<file path="src/rtl/nibble_bus_arbiter_pkg.sv">
// Shared widths and FSM state encoding for the nibble bus arbiter.
package nibble_bus_arbiter_pkg;

   localparam int ADDR_W = 12;
   localparam int DATA_W = 4;

   typedef enum logic [1:0] {
      IDLE = 2'd0,
      ADDR = 2'd1,
      DATA = 2'd2,
      DONE = 2'd3
   } state_t;

endpackage

</file>
<file path="src/rtl/bus_rr_pick.sv">
// Two-master round-robin picker: a lone requester wins; on a tie the master
// that did not win last time gets the bus. Output is 0 for master 0, 1 for master 1.
module bus_rr_pick (
   input  logic req0,
   input  logic req1,
   input  logic last,
   output logic winner
);

   // Pick the winner from the current requests and the previous winner
   always_comb begin
      winner = 1'b0;
      if (req0 && req1) begin
         winner = ~last;
      end else if (req1) begin
         winner = 1'b1;
      end else begin
         winner = 1'b0;
      end
   end

endmodule

</file>
<file path="src/rtl/nibble_bus_arbiter.sv">
// Two-master arbiter for a 12-bit-address, 4-bit-data external nibble bus.
// Each access runs IDLE -> ADDR -> DATA (WAIT_CYCLES+1 cycles) -> DONE -> IDLE.
// All outputs are registered; they are computed from the next state so that
// each output lines up with the state it belongs to.
module nibble_bus_arbiter
   import nibble_bus_arbiter_pkg::*;
#(
   parameter int WAIT_CYCLES = 1
) (
   input  logic              clk,
   input  logic              rst_n,
   input  logic              req0,
   input  logic              req1,
   input  logic              we0,
   input  logic              we1,
   input  logic [ADDR_W-1:0] addr0,
   input  logic [ADDR_W-1:0] addr1,
   input  logic [DATA_W-1:0] wdata0,
   input  logic [DATA_W-1:0] wdata1,
   output logic              gnt0,
   output logic              gnt1,
   output logic              done0,
   output logic              done1,
   output logic [DATA_W-1:0] rdata,
   output logic              busy,
   output logic [ADDR_W-1:0] bus_addr,
   output logic [DATA_W-1:0] bus_data_out,
   input  logic [DATA_W-1:0] bus_data_in,
   output logic              bus_data_rw
);

   localparam logic [2:0] WAIT_LD = 3'(WAIT_CYCLES);

   state_t              state_r;
   state_t              state_nx_s;
   logic [2:0]          cnt_r;
   logic                last_r;
   logic                we_r;
   logic                winner_s;
   logic                start_s;
   logic                final_data_s;
   logic                sel_we_s;
   logic [ADDR_W-1:0]   sel_addr_s;
   logic [DATA_W-1:0]   sel_wdata_s;

   logic                gnt0_r;
   logic                gnt1_r;
   logic                done0_r;
   logic                done1_r;
   logic                busy_r;
   logic                bus_data_rw_r;
   logic [DATA_W-1:0]   rdata_r;
   logic [ADDR_W-1:0]   bus_addr_r;
   logic [DATA_W-1:0]   bus_data_out_r;

   bus_rr_pick u_pick (
      .req0   (req0),
      .req1   (req1),
      .last   (last_r),
      .winner (winner_s)
   );

   assign start_s      = (state_r == IDLE) && (req0 || req1);
   assign final_data_s = (state_r == DATA) && (cnt_r == 3'd0);

   // Route the winning master's request fields
   always_comb begin
      sel_we_s    = 1'b0;
      sel_addr_s  = {ADDR_W{1'b0}};
      sel_wdata_s = {DATA_W{1'b0}};
      if (winner_s) begin
         sel_we_s    = we1;
         sel_addr_s  = addr1;
         sel_wdata_s = wdata1;
      end else begin
         sel_we_s    = we0;
         sel_addr_s  = addr0;
         sel_wdata_s = wdata0;
      end
   end

   // Next-state logic for the access sequencer
   always_comb begin
      state_nx_s = state_r;
      case (state_r)
         IDLE: begin
            if (req0 || req1) begin
               state_nx_s = ADDR;
            end else begin
               state_nx_s = IDLE;
            end
         end
         ADDR: state_nx_s = DATA;
         DATA: begin
            if (cnt_r == 3'd0) begin
               state_nx_s = DONE;
            end else begin
               state_nx_s = DATA;
            end
         end
         DONE:    state_nx_s = IDLE;
         default: state_nx_s = IDLE;
      endcase
   end

   // State register
   always_ff @(posedge clk or negedge rst_n) begin
      if (!rst_n) begin
         state_r <= IDLE;
      end else begin
         state_r <= state_nx_s;
      end
   end

   // DATA-phase down-counter, loaded while in ADDR
   always_ff @(posedge clk or negedge rst_n) begin
      if (!rst_n) begin
         cnt_r <= 3'd0;
      end else if (state_r == ADDR) begin
         cnt_r <= WAIT_LD;
      end else if ((state_r == DATA) && (cnt_r != 3'd0)) begin
         cnt_r <= cnt_r - 3'd1;
      end else begin
         cnt_r <= cnt_r;
      end
   end

   // Capture the accepted request; bus_addr/bus_data_out double as the latches
   always_ff @(posedge clk or negedge rst_n) begin
      if (!rst_n) begin
         last_r         <= 1'b1;
         we_r           <= 1'b0;
         bus_addr_r     <= {ADDR_W{1'b0}};
         bus_data_out_r <= {DATA_W{1'b0}};
      end else if (start_s) begin
         last_r     <= winner_s;
         we_r       <= sel_we_s;
         bus_addr_r <= sel_addr_s;
         if (sel_we_s) begin
            bus_data_out_r <= sel_wdata_s;
         end else begin
            bus_data_out_r <= bus_data_out_r;
         end
      end else begin
         last_r         <= last_r;
         we_r           <= we_r;
         bus_addr_r     <= bus_addr_r;
         bus_data_out_r <= bus_data_out_r;
      end
   end

   // Handshake pulses, busy and pin direction, aligned with the next state
   always_ff @(posedge clk or negedge rst_n) begin
      if (!rst_n) begin
         gnt0_r        <= 1'b0;
         gnt1_r        <= 1'b0;
         done0_r       <= 1'b0;
         done1_r       <= 1'b0;
         busy_r        <= 1'b0;
         bus_data_rw_r <= 1'b0;
      end else begin
         gnt0_r        <= start_s && !winner_s;
         gnt1_r        <= start_s && winner_s;
         done0_r       <= final_data_s && !last_r;
         done1_r       <= final_data_s && last_r;
         busy_r        <= (state_nx_s != IDLE);
         bus_data_rw_r <= (state_nx_s == DATA) && we_r;
      end
   end

   // Read data is sampled at the end of the last DATA cycle of a read
   always_ff @(posedge clk or negedge rst_n) begin
      if (!rst_n) begin
         rdata_r <= {DATA_W{1'b0}};
      end else if (final_data_s && !we_r) begin
         rdata_r <= bus_data_in;
      end else begin
         rdata_r <= rdata_r;
      end
   end

   assign gnt0         = gnt0_r;
   assign gnt1         = gnt1_r;
   assign done0        = done0_r;
   assign done1        = done1_r;
   assign busy         = busy_r;
   assign rdata        = rdata_r;
   assign bus_addr     = bus_addr_r;
   assign bus_data_out = bus_data_out_r;
   assign bus_data_rw  = bus_data_rw_r;

endmodule

</file>
<file path="config.mk">
export PLATFORM = asap7
export DESIGN_NAME = nibble_bus_arbiter
export DESIGN_NICKNAME = d
export VERILOG_FILES = /design/src/rtl/nibble_bus_arbiter_pkg.sv /design/src/rtl/bus_rr_pick.sv /design/src/rtl/nibble_bus_arbiter.sv
export SDC_FILE = /design/constraint.sdc
export NUM_CORES = 1
export LEC_CHECK = 0
export BUFFER_PORTS_ARGS = -buffer_cell BUFx2_ASAP7_75t_R
export CAP_MARGIN = 20
export CORE_ASPECT_RATIO = 1.2
export CORE_MARGIN = 1.2
export CORE_UTILIZATION = 44
export CORNER = TC
export DETAILED_ROUTE_END_ITERATION = 6
export GPL_TIMING_DRIVEN = 1
export PLACE_DENSITY_LB_ADDON = 0.1
export RECOVER_POWER = 25
export SYNTH_ARGS = -nofsm -noshare
export SYNTH_HDL_FRONTEND = slang
export SYNTH_HIERARCHICAL = 1
export SYNTH_MINIMUM_KEEP_SIZE = 0
export SYNTH_SLANG_ARGS = --single-unit
export TNS_END_PERCENT = 30
</file>
<file path="constraint.sdc">
# times in ps, capacitances in fF
create_clock -name clk -period 215 [get_ports clk]
set_input_delay 10.75 -clock clk [delete_from_list [all_inputs] [get_ports clk]]
set_output_delay 10.75 -clock clk [all_outputs]
set_load 5 [all_outputs]
</file>
# Yosys cells after proc, flatten, opt, wreduce, memory -nomap -nowiden
# Cells that the tools add are included.
dict set report word_totals {
  input_bits 42
  reg_bits 33
  word_cells 49
}
dict set report op_classes {
  n_reduce_logical 20
  eq_ne 4
  bitwise_logic 1
  mux 10
  add_sub_neg 1
}
# op count
set op_table {}
lappend op_table {{$mux W12} 1}
lappend op_table {{$logic_and A1 B1 Y1} 10}
lappend op_table {{$pmux W2 S4} 1}
lappend op_table {{$eq A2 B2 Y1 const B} 3}
lappend op_table {{$mux W3} 2}
lappend op_table {{$mux W1} 5}
lappend op_table {{$mux W4} 1}
lappend op_table {{$reduce_bool A2 Y1} 2}
lappend op_table {{$logic_not A1 Y1} 3}
lappend op_table {{$logic_not A3 Y1} 1}
lappend op_table {{$reduce_bool A3 Y1} 1}
lappend op_table {{$sub A3 B1 Y3 const B} 1}
lappend op_table {{$eq A2 B1 Y1 const B} 1}
lappend op_table {{$logic_not A2 Y1} 1}
lappend op_table {{$reduce_and A2 Y1} 1}
lappend op_table {{$logic_or A1 B1 Y1} 1}
lappend op_table {{$not A1 Y1} 1}

# Logic depth before layout (Yosys ltp)
# Gate-level depths: netlist (run 1).
dict set report depth {
  ltp_word 5
  ltp_mapped 7
}

# By module
# The synthesis (run 1) kept the hierarchy.
# module area_per_inst_um2 n_inst seq_area_each_um2 cells_per_inst
set modules_own_cells {}
lappend modules_own_cells {nibble_bus_arbiter 24.509 1 12.510 178}
lappend modules_own_cells {bus_rr_pick 0.175 1 0.000 2}

# Worst setup path before layout (run 1)
# No wires, ideal clock.
dict set report synth_path {
  path_type {reg-to-reg}
  from {register last_r}
  to {register bus_addr_r[0], in the netlist bus_addr[0]}
  period_less_slack_ps 240.7
  stages_incl_launch_ff 8
  n_path_buf 1
  path_slack_ps -25.7
  t_arrival_ps 214.8
  cell_sequence {DFFASRHQNx1 -> INVx1 -> AOI21x1 -> INVx1 -> BUFx2 -> NAND2x1 -> OA211x2 -> AOI21x1}
}
dict set report synth_via {
  elab_chain_cells 3
}
# element line_no
set synth_rtl {}
lappend synth_rtl {{from (decl)} nibble_bus_arbiter.sv:37} ;# logic last_r;
lappend synth_rtl {{from (signal assigned)} nibble_bus_arbiter.sv:136} ;# last_r <= winner_s;
lappend synth_rtl {{from (signal assigned)} nibble_bus_arbiter.sv:145} ;# last_r <= last_r;
lappend synth_rtl {{$not A1 Y1} bus_rr_pick.sv:14} ;# winner = ~last;
lappend synth_rtl {{$mux W1} bus_rr_pick.sv:13} ;# if (req0 && req1) begin
lappend synth_rtl {{net winner_s} nibble_bus_arbiter.sv:39} ;# logic winner_s;
lappend synth_rtl {{$mux W12} nibble_bus_arbiter.sv:71} ;# if (winner_s) begin
lappend synth_rtl {{to (signal assigned)} nibble_bus_arbiter.sv:133} ;# bus_addr_r <= {ADDR_W{1'b0}};
lappend synth_rtl {{to (signal assigned)} nibble_bus_arbiter.sv:138} ;# bus_addr_r <= sel_addr_s;
lappend synth_rtl {{to (signal assigned)} nibble_bus_arbiter.sv:147} ;# bus_addr_r <= bus_addr_r;
lappend synth_rtl {{to (decl)} nibble_bus_arbiter.sv:53} ;# logic [ADDR_W-1:0] bus_addr_r;
# The timed path passes the listed nets, and every way through them passes these cells.
# A chain may end at the register's enable or synchronous reset.

# Final worst setup path (run 1)
dict set report layout_path {
  from {register last_r}
  to {register bus_addr_r[5], in the netlist bus_addr[5]}
}
# The elaborated chain is that of the path after synthesis.

==> results of run 1 <==
per-stage QoR:
stage | total power, mW | hold slack, ps | worst slack, ps
final | 1.07 | 9.37 | -16.5
after global placement | 0.911 | 33.2 | -15.0
after CTS | 1.07 | 7.68 | -15.7
after global routing | 1.10 | 6.13 | -26.9
after floorplan | 0.771 | -15.9 | -15.6
after detailed placement | 0.915 | 33.6 | -21.1
kinds of logic after synthesis:
family,count (synthesis),share of synthesized area (%)
AND/OR/NAND/NOR,39,14.4
other,1,0.177
flip-flops,33,50.7
buffers and inverters,53,11.5
AO/OA/AOI/OAI,54,23.3
report_power, final:
part	internal [mW]	switching, mW
Clock	0.0740	0.0620
Sequential	0.295	0.0524
Combinational	0.261	0.323
Total	0.629	0.437
routing by layer:
metal	vias to the layer above	track usage (%)	part of all wire, %
M7	-	0	0
M6	0	0	0
M5	0	3.87	7.2
M4	47	3.36	9.6
M3	137	16.7	52
M2	1137	12.8	31
M1	849	-	-
path summary, 6_finish.rpt:
| kind | start | endpoint | slack, ps | cells past startpoint |
|---|---|---|---|---|
| setup / recovery | last_r$_DFFE_PN1P_ | bus_addr[5]$_DFFE_PN0P_ | -16 | 7 |
| hold / removal | addr1[8] | bus_addr[8]$_DFFE_PN0P_ | 9 | 5 |
| setup reg to reg | last_r$_DFFE_PN1P_ | bus_addr[5]$_DFFE_PN0P_ | -16 | 7 |
| hold reg to reg | bus_addr[8]$_DFFE_PN0P_ | bus_addr[8]$_DFFE_PN0P_ | 56 | 1 |
| max in group asynchronous | rst_n | gnt1$_DFF_PN0_ | 146 | 5 |
| min in group asynchronous | rst_n | last_r$_DFFE_PN1P_ | 10 | 5 |
sequential cells by signal, summed over array words and instances (netlist names):
name / flops
state_r: 2
gnt1: 1
gnt0: 1
cnt_r: 3
done1: 1
bus_addr: 12
rdata: 4
last_r: 1
busy: 1
done0: 1
bus_data_rw: 1
bus_data_out: 4
we_r: 1
area by class of cell:
cell class | instances | area [um^2]
Clock buffer | 8 | 0.919
Fill cell | 280 | 15.0
Inverter | 46 | 2.06
Multi-Input combinational cell | 93 | 9.32
Sequential cell | 33 | 12.5
Tap cell | 58 | 1.69
Tie cell | 33 | 1.44
Timing Repair Buffer | 128 | 9.89
what timing repair did:
item	in CTS	in global routing
pin swaps	0	1
hold buffers	43	0
hold endpoints to repair	46	0
endpoints found under the setup margin	22	22
gates resized for setup	4	0
cloned	1	0
worst reg2reg max path: stages, from the launching register on:
cell	delay, ps
DFFASRHQNx1	70
INVx2	16
AOI21x1	18
INVx2	20
BUFx12f	25
NAND2x1	13
OA211x2	38
AOI21x1	13
cells in the final DEF, fill, tap and decap left out, types with 2 or more instances in the layout:
master and instances:
OAI21x1 2, INVx2 3, DFFASRHQNx1 33, AND3x1 3, BUFx8 2, BUFx6f 2
INVx1 43, BUFx2 116, OA211x2 13, NAND2x1 22, AO21x1 12, AOI21x1 13
AND2x2 8, TIEHIx1 33, OA21x2 12, BUFx3 13
==> results_dict.tcl, run 1 <==
set metrics [dict create \
    coreArea_um2 52.9 \
    post_cts.repair.setup_buffers 0 \
    fin_cells 399 \
    crit_path_start_kind "flip-flop" \
    initial_core_util_pct 46.7 \
    dpl.hpwl_um 406 \
    clk_latency_ps 52 \
    cellPowerDensity_mw_per_mm2 28200 \
    slowest_stage "DFFASRHQNx1" \
    wl_m4_um 55 \
    synthArstFlopShare_pct 100 \
    design_area_um2 37.8 \
    port-buffer-count 67 \
    cts_sinks 33 \
    hold_viol_final 0 \
    die_y_um 10.6 \
    finalCritPeriodShare_pct 108 \
    synth.avg_cell_area_um2 0.137 \
    finalClockSkew_ps 4.51 \
    dpl-instance-area_um2 33.5 \
    yosysMostFrequentCell "INVx1" \
    cp_data_required_time_ps 249 \
    synth_cells 180 \
    outcome "finished, violations left" \
    vdd_drop_max_v 0.00449 \
    cts.htree.levels 2 \
    cp-end-kind "flip-flop" \
    tns_ps -278 \
    route.layer.m2.wl_um 176 \
    min_period_ps 231 \
    crit_path_cell_trace "INVx2 -> AOI21x1 -> INVx2 -> BUFx12f -> NAND2x1 -> OA211x2 -> AOI21x1" \
    synth_cell_types 22 \
    grt_max_degree 25 \
    hold_path.class "in2reg" \
    cts_buffers 5 \
    gr-usage-all-layers_pct 7.54 \
    avgRoutedWirePerCell_um 1.44 \
    drive_above_1_share_pct 51.9 \
    setup_viol 22 \
    slew_headroom_pct 64.9 \
    syn_to_final_growth_pct 53.2 \
    drv_slew 0 \
    antenna_cells 0 \
    overflow 0 \
    yosys_warnings 33 \
    dp_cells 347 \
    ioPinCount 68 \
    rsz0062_at_grt "yes" \
    crit_type "reg2reg" \
    utilization_pct 71.6 \
    cts_tree "built" \
    rows 29 \
    clockBufferDepth 2 \
    wl_m3_um 300 \
    critPathArrivalTime_ps 265 \
    drcViolationCount 0 \
    fin_nets 382 \
    setup_ws_ps -16.5 \
    viasPerCell 5.44 \
    violations "negative setup slack" \
    ant_nets 0 \
    cts.clk_slew.worst_paths_ps 32 \
    yosys-top-cells-count "45 x INVx1, 33 x DFFASRHQNx1, 22 x NAND2x1" \
    root_buffer "BUFx2" \
    synth_top_area_share_pct 50.7 \
    initialDrtViolationCount 37 \
    critPathMaxStageDelay_ps 70 \
    grt_pass1_vias 2187 \
    synth_top_area_cell "DFFASRHQNx1" \
    grt_pass1_wl_um 948 \
    yosys_register_bits 33 \
    die_w_um 9.24 \
    ys_top_cells_by_area "DFFASRHQNx1 51%, INVx1 8.0%, NAND2x1 7.8%" \
    ys_seq_area_share_pct 50.7 \
    ys.flop_type "DFFASRHQNx1" \
    maxCapViolCount 0 \
    p_leak_nw 26.8 \
    dr.pass1.iters 2 \
    max_freq_ghz 4.32 \
    finalWirelength_um 573 \
    netlist_area_um2 24.7 \
    worst-path-buf-inv 3 \
    critical-path-top-delay-family "flip-flops" \
    gp_congestion 0.509 \
    dieArea_um2 97.9 \
    vias 2170 \
    cp_max_fo 13 \
    worstMarginPinSlew_ps 112 \
]
(Power assumes the default switching activity.)
==> run 2: changes to the inputs <==
--- a/config.mk
+++ b/config.mk
@@ -7,7 +7,6 @@
 export LEC_CHECK = 0
 export BUFFER_PORTS_ARGS = -buffer_cell BUFx2_ASAP7_75t_R
 export CAP_MARGIN = 20
-export CORE_ASPECT_RATIO = 1.2
 export CORE_MARGIN = 1.2
 export CORE_UTILIZATION = 44
 export CORNER = TC
==> run 2 against run 1 <==
Compared with the run above:
- worst hold slack got worse by 2.4 ps
- final area up 0.69%
- critical endpoint is now bus_addr[11]$_DFFE_PN0P_
- the run still ends with negative setup slack unresolved
- routed wire length fell by 5.6%
- critical path type unchanged
- clock skew shrank 0.075 ps
- die area shrank 0.16%
- clock-buffer cell count shrank 1
- combinational power increased by 3%
- non-clock buffer count grew 4
- setup slack lost 0.75 ps
==> results_dict.tcl, run 2 (synthesized netlist as in run 1, its figures left out) <==
set metrics [dict create \
    rows 27 \
    maxCapViolCount 0 \
    critPathMaxStageDelay_ps 66 \
    hold_viol_final 0 \
    port-buffer-count 67 \
    design_area_um2 38.1 \
    p_leak_nw 27.3 \
    hold_path.class "in2reg" \
    reg2reg_depth 7 \
    root_buffer "BUFx2" \
    fin_nets 386 \
    largest_reg_flops 12 \
    utilization_pct 70.6 \
    cts_buffers 5 \
    min_period_ps 232 \
    grt_use_m4_pct 3.58 \
    avgRoutedWirePerCell_um 1.36 \
    top_usage_layer "M3" \
    drcViolationCount 0 \
    die_y_um 9.89 \
    critPathArrivalTime_ps 267 \
    dieArea_um2 97.8 \
    r2r_start "last_r$_DFFE_PN1P_" \
    grt_pass1_wl_um 901 \
    drive_above_1_share_pct 52.5 \
    clk_latency_ps 52 \
    hold_depth 5 \
    cts_sinks 33 \
    slew_headroom_pct 67.5 \
    ioPinCount 68 \
    vdd_drop_max_v 0.00528 \
    dpl_worst_slack_ps -20.0 \
    viasPerCell 5.36 \
    whs_ps 6.98 \
    worst-path-buf-inv 3 \
    cts.clk_slew.worst_paths_ps 34 \
    cts_tree "built" \
    min_to "bus_addr[8]$_DFFE_PN0P_" \
    vias 2137 \
    outcome "finished, violations left" \
    min-delay-start "addr1[8]" \
    cp_data_required_time_ps 249 \
    cp-end-kind "flip-flop" \
    cts.htree.levels 2 \
    setup_ws_ps -17.2 \
    tns_ps -249 \
    antenna_cells 0 \
    finalWirelength_um 541 \
    rsz0062_at_grt "yes" \
    cellPowerDensity_mw_per_mm2 28300 \
    grt_max_degree 23 \
    slowest_stage "DFFASRHQNx1" \
    worstMarginPinSlew_ps 104 \
    coreArea_um2 53.9 \
    crit_path_cell_trace "INVx1 -> AOI21x1 -> INVx2 -> BUFx6f -> NAND2x2 -> OA211x2 -> AOI21x1" \
    crit_type "reg2reg" \
    crit_path_start_kind "flip-flop" \
    gp_congestion 0.543 \
    setup_viol 22 \
    finalCritPeriodShare_pct 108 \
    overflow 0 \
    critical-path-top-delay-family "compound AO/OA/AOI/OAI gates" \
    final_cell_mix "115 x BUFx2, 44 x INVx1, 33 x DFFASRHQNx1, 33 x TIEHIx1, 20 x NAND2x1" \
    finalClockSkew_ps 4.43 \
    initial_core_util_pct 45.8 \
    dpl-instance-area_um2 33.5 \
    cp_max_fo 8 \
    dr.pass1.iters 3 \
    r2r_slack_ps -17 \
    use_m3_pct 14.5 \
    syn_to_final_growth_pct 54.3 \
    grt_pass1_vias 2126 \
    drv_slew 0 \
    ant_nets 0 \
    violations "negative setup slack" \
    die_w_um 9.89 \
    final_common_cell "BUFx2" \
    r2r_end "bus_addr[11]$_DFFE_PN0P_" \
    clockBufferDepth 2 \
    max_freq_ghz 4.31 \
    gr-usage-all-layers_pct 7.12 \
    initialDrtViolationCount 15 \
    crit_path_frequent_cell "AOI21x1" \
    dpl.hpwl_um 396 \
    use_m2_pct 13.2 \
]
[run 2: cell count changes in the layout (fill, tap and decap cells not counted), sizes merged]
cell  change
BUF       +3
INV       +1
[run 2: metrics by stage]
stage                     power (mW)  std cells
after CTS                       1.08        398
after detailed placement       0.923        344
after floorplan                0.771        212
final                           1.08        399
after global placement         0.920        344
after global routing            1.12        399
[run 2: worst min-delay path, delay by kind of cell]
| family | cells | cell delay [ps] |
|---|---|---|
| AO/OA/AOI/OAI | 2 | 32 |
| buffers and inverters | 3 | 38 |
[run 2: how the worst max path moves through the flow]
stage	from	cells after the start	to
6_report	last_r$_DFFE_PN1P_	7	bus_addr[11]$_DFFE_PN0P_
5_1_grt	last_r$_DFFE_PN1P_	7	bus_addr[10]$_DFFE_PN0P_
4_1_cts	last_r$_DFFE_PN1P_	7	bus_addr[11]$_DFFE_PN0P_
3_5_place_dp	last_r$_DFFE_PN1P_	6	bus_data_out[2]$_DFFE_PN0P_
3_3_place_gp	last_r$_DFFE_PN1P_	6	bus_data_out[1]$_DFFE_PN0P_
2_1_floorplan	last_r$_DFFE_PN1P_	7	bus_addr[0]$_DFFE_PN0P_
[run 2: what timing repair did]
item	CTS	global route
hold buffers	42	0
resized for setup	5	2
pin swaps	5	3
endpoints found under the setup margin	21	22
gates cloned	1	0
endpoints found under the hold margin	43	0
setup buffers	3	1
[run 2: power breakdown]
group          switching [mW]  internal [mW]  total, mW  leakage, nW
Sequential             0.0501          0.294      0.345         5.83
Clock                  0.0658         0.0647      0.131         1.06
Combinational           0.326          0.275      0.601         20.4
[run 2: area by class of cell]
| cell class | instances | area, um^2 |
|---|---|---|
| Multi-Input combinational cell | 93 | 9.48 |
| Fill cell | 307 | 15.8 |
| Clock inverter | 1 | 0.0875 |
| Timing Repair Buffer | 132 | 10.2 |
| Clock buffer | 7 | 0.773 |
| Tie cell | 33 | 1.44 |
| Tap cell | 54 | 1.57 |
| Inverter | 46 | 2.04 |
| Sequential cell | 33 | 12.5 |
[run 2: metal layers]
layer  wire length (um)  share of wire [%]
M7                    0                  0
M3                  263                 49
M5                   40                7.4
M6                    0                  0
M2                  188                 35
M4                   48                8.9
==> run 3: changes to the inputs <==
--- a/config.mk
+++ b/config.mk
@@ -8,11 +8,12 @@
 export BUFFER_PORTS_ARGS = -buffer_cell BUFx2_ASAP7_75t_R
 export CAP_MARGIN = 20
 export CORE_MARGIN = 1.2
-export CORE_UTILIZATION = 44
+export CORE_UTILIZATION = 42
 export CORNER = TC
 export DETAILED_ROUTE_END_ITERATION = 6
+export GPL_ROUTABILITY_DRIVEN = 1
 export GPL_TIMING_DRIVEN = 1
-export PLACE_DENSITY_LB_ADDON = 0.1
+export PLACE_DENSITY = 0.78
 export RECOVER_POWER = 25
 export SYNTH_ARGS = -nofsm -noshare
 export SYNTH_HDL_FRONTEND = slang
==> run 3 against run 2 <==
Compared with the run above:
- the run still ends with negative setup slack unresolved
- sequential share of layout area rose by 0.48 points
- final cell count down 1.3%
- global-route usage rose by 0.25 points
- total power fell by 3.9%
- non-clock buffer count decreased by 5
- clock power shrank 25%
- worst hold slack improved by 0.39 ps
- die area rose by 3.6%
- routed wire length increased by 4.4%
- flip-flop and latch count is the same
- first-iteration DRC count rose by 53%
- largest cell class unchanged
- highest routed layer unchanged
==> results_dict.tcl, run 3 (synthesized netlist as in run 1, its figures left out) <==
set metrics [dict create \
    maxCapViolCount 0 \
    worst-path-buf-inv 3 \
    dp_cells 340 \
    syn_to_final_growth_pct 52.0 \
    r2r_slack_ps -9 \
    vias 2112 \
    outcome "finished, violations left" \
    cts_buffers 5 \
    violations "negative setup slack" \
    setup_ws_ps -8.85 \
    finalCritPeriodShare_pct 104 \
    rsz0062_at_grt "yes" \
    cp_data_required_time_ps 247 \
    gr-usage-all-layers_pct 7.37 \
    r2r_end "bus_addr[0]$_DFFE_PN0P_" \
    worstMarginPinSlew_ps 87.7 \
    die_w_um 10.1 \
    ioPinCount 68 \
    slew_headroom_pct 72.6 \
    crit_path_start_kind "flip-flop" \
    crit_path_cell_trace "INVx2 -> AOI21x1 -> INVx2 -> BUFx4f -> NAND2x1 -> OA211x2 -> AOI21x1" \
    gp_congestion 0.522 \
    grt_pass1_wl_um 936 \
    grt_max_degree 20 \
    cts.htree.levels 2 \
    critical-path-top-delay-family "flip-flops" \
    setup_viol 19 \
    cts.clk_slew.worst_paths_ps 28 \
    antenna_cells 0 \
    initial_core_util_pct 44.5 \
    viasPerCell 5.36 \
    grt_pass1_vias 2100 \
    overflow 0 \
    cts_sinks 33 \
    finalWirelength_um 565 \
    path_depth 7 \
    utilization_pct 67.6 \
    drcViolationCount 0 \
    min-delay-start "req1" \
    cellPowerDensity_mw_per_mm2 27600 \
    p_leak_nw 26.6 \
    cp-end-kind "flip-flop" \
    critPathMaxStageDelay_ps 68 \
    power.total_mw 1.03 \
    dpl-instance-area_um2 33.1 \
    final_common_cell "BUFx2" \
    port-buffer-count 67 \
    min_period_ps 224 \
    clk_latency_ps 49 \
    ant_nets 0 \
    whs_ps 7.37 \
    coreArea_um2 55.5 \
    largest_reg_flops 12 \
    drv_slew 0 \
    rows 27 \
    cp_max_fo 5 \
    fin_cells 394 \
    hold_viol_final 0 \
    dpl.hpwl_um 405 \
    reg2reg_depth 7 \
    fillers 312 \
    dieArea_um2 101 \
    final_cell_mix "117 x BUFx2, 43 x INVx1, 33 x DFFASRHQNx1, 33 x TIEHIx1, 20 x NAND2x1" \
    vdd_drop_max_v 0.00575 \
    hold_depth 4 \
    fin_nets 382 \
    initialDrtViolationCount 23 \
    die_y_um 10.1 \
    max_freq_ghz 4.47 \
    design_area_um2 37.5 \
    clockBufferDepth 2 \
    slowest_stage "DFFASRHQNx1" \
    hold_path.class "in2reg" \
    tns_ps -107 \
    r2r_start "last_r$_DFFE_PN1P_" \
    crit_type "reg2reg" \
    drive_above_1_share_pct 52.1 \
    critPathArrivalTime_ps 256 \
    avgRoutedWirePerCell_um 1.43 \
    root_buffer "BUFx2" \
    dr.pass1.iters 2 \
    cts_tree "built" \
    dpl_worst_slack_ps -19.1 \
    min_to "gnt1$_DFF_PN0_" \
    finalClockSkew_ps 3.64 \
]
-- run 3: changes by cell type in the layout (fill, tap and decap cells not counted) --
cell | previous run | this run
AND2x2 | 7 | 8
BUFx4f | 2 | 1
OA21x2 | 12 | 13
INVx1 | 44 | 43
BUFx10 | 2 | 0
BUFx3 | 17 | 10
INVx4 | 1 | 0
INVx2 | 2 | 3
BUFx2 | 115 | 117
AND2x4 | 2 | 1
BUFx6f | 3 | 5
BUFx8 | 0 | 1
-- run 3: worst max path at each step --
stage / start / endpoint / slack (ps)
after detailed placement: last_r$_DFFE_PN1P_ / bus_data_out[0]$_DFFE_PN0P_ / -19
after CTS: last_r$_DFFE_PN1P_ / bus_addr[1]$_DFFE_PN0P_ / -9
final: last_r$_DFFE_PN1P_ / bus_addr[0]$_DFFE_PN0P_ / -9
after global placement: last_r$_DFFE_PN1P_ / bus_data_out[0]$_DFFE_PN0P_ / -13
after global routing: last_r$_DFFE_PN1P_ / bus_addr[1]$_DFFE_PN0P_ / -18
after floorplan: last_r$_DFFE_PN1P_ / bus_addr[0]$_DFFE_PN0P_ / -16
-- run 3: area by class of cell --
cell class / instances / area (um^2) / area share [%]
Sequential cell: 33 / 12.5 / 33.3
Clock buffer: 7 / 0.612 / 1.63
Tie cell: 33 / 1.44 / 3.85
Multi-Input combinational cell: 94 / 9.52 / 25.4
Tap cell: 54 / 1.57 / 4.20
Inverter: 46 / 2.06 / 5.48
Timing Repair Buffer: 127 / 9.81 / 26.1
-- run 3: routing by layer --
layer  vias up  global-route usage (%)  wire [um]
M7           -                       0          0
M1         850                       -          -
M2        1097                    13.3        184
M4          37                    3.19         56
M5           0                    4.31         43
M6           0                       0          0
M3         128                    15.3        282
-- run 3: where the power goes --
group          internal [mW]  switching (mW)
registers              0.295          0.0518
clock network         0.0437          0.0552
logic                  0.264           0.325
-- run 3: what timing repair did --
| item | CTS | global route |
|---|---|---|
| endpoints found under the setup margin | 20 | 21 |
| pin swaps | 15 | 3 |
| cloned | 3 | 0 |
| endpoints found under the hold margin | 40 | 0 |
| gates resized for setup | 9 | 1 |
| hold buffers | 42 | 0 |
| setup buffers | 2 | 0 |
-- run 3: worst reg2reg max path, stage delays in order, from the launching register on --
cell and delay, ps:
DFFASRHQNx1 68, INVx2 14, AOI21x1 17, INVx2 22, BUFx4f 26, NAND2x1 9, OA211x2 37, AOI21x1 13
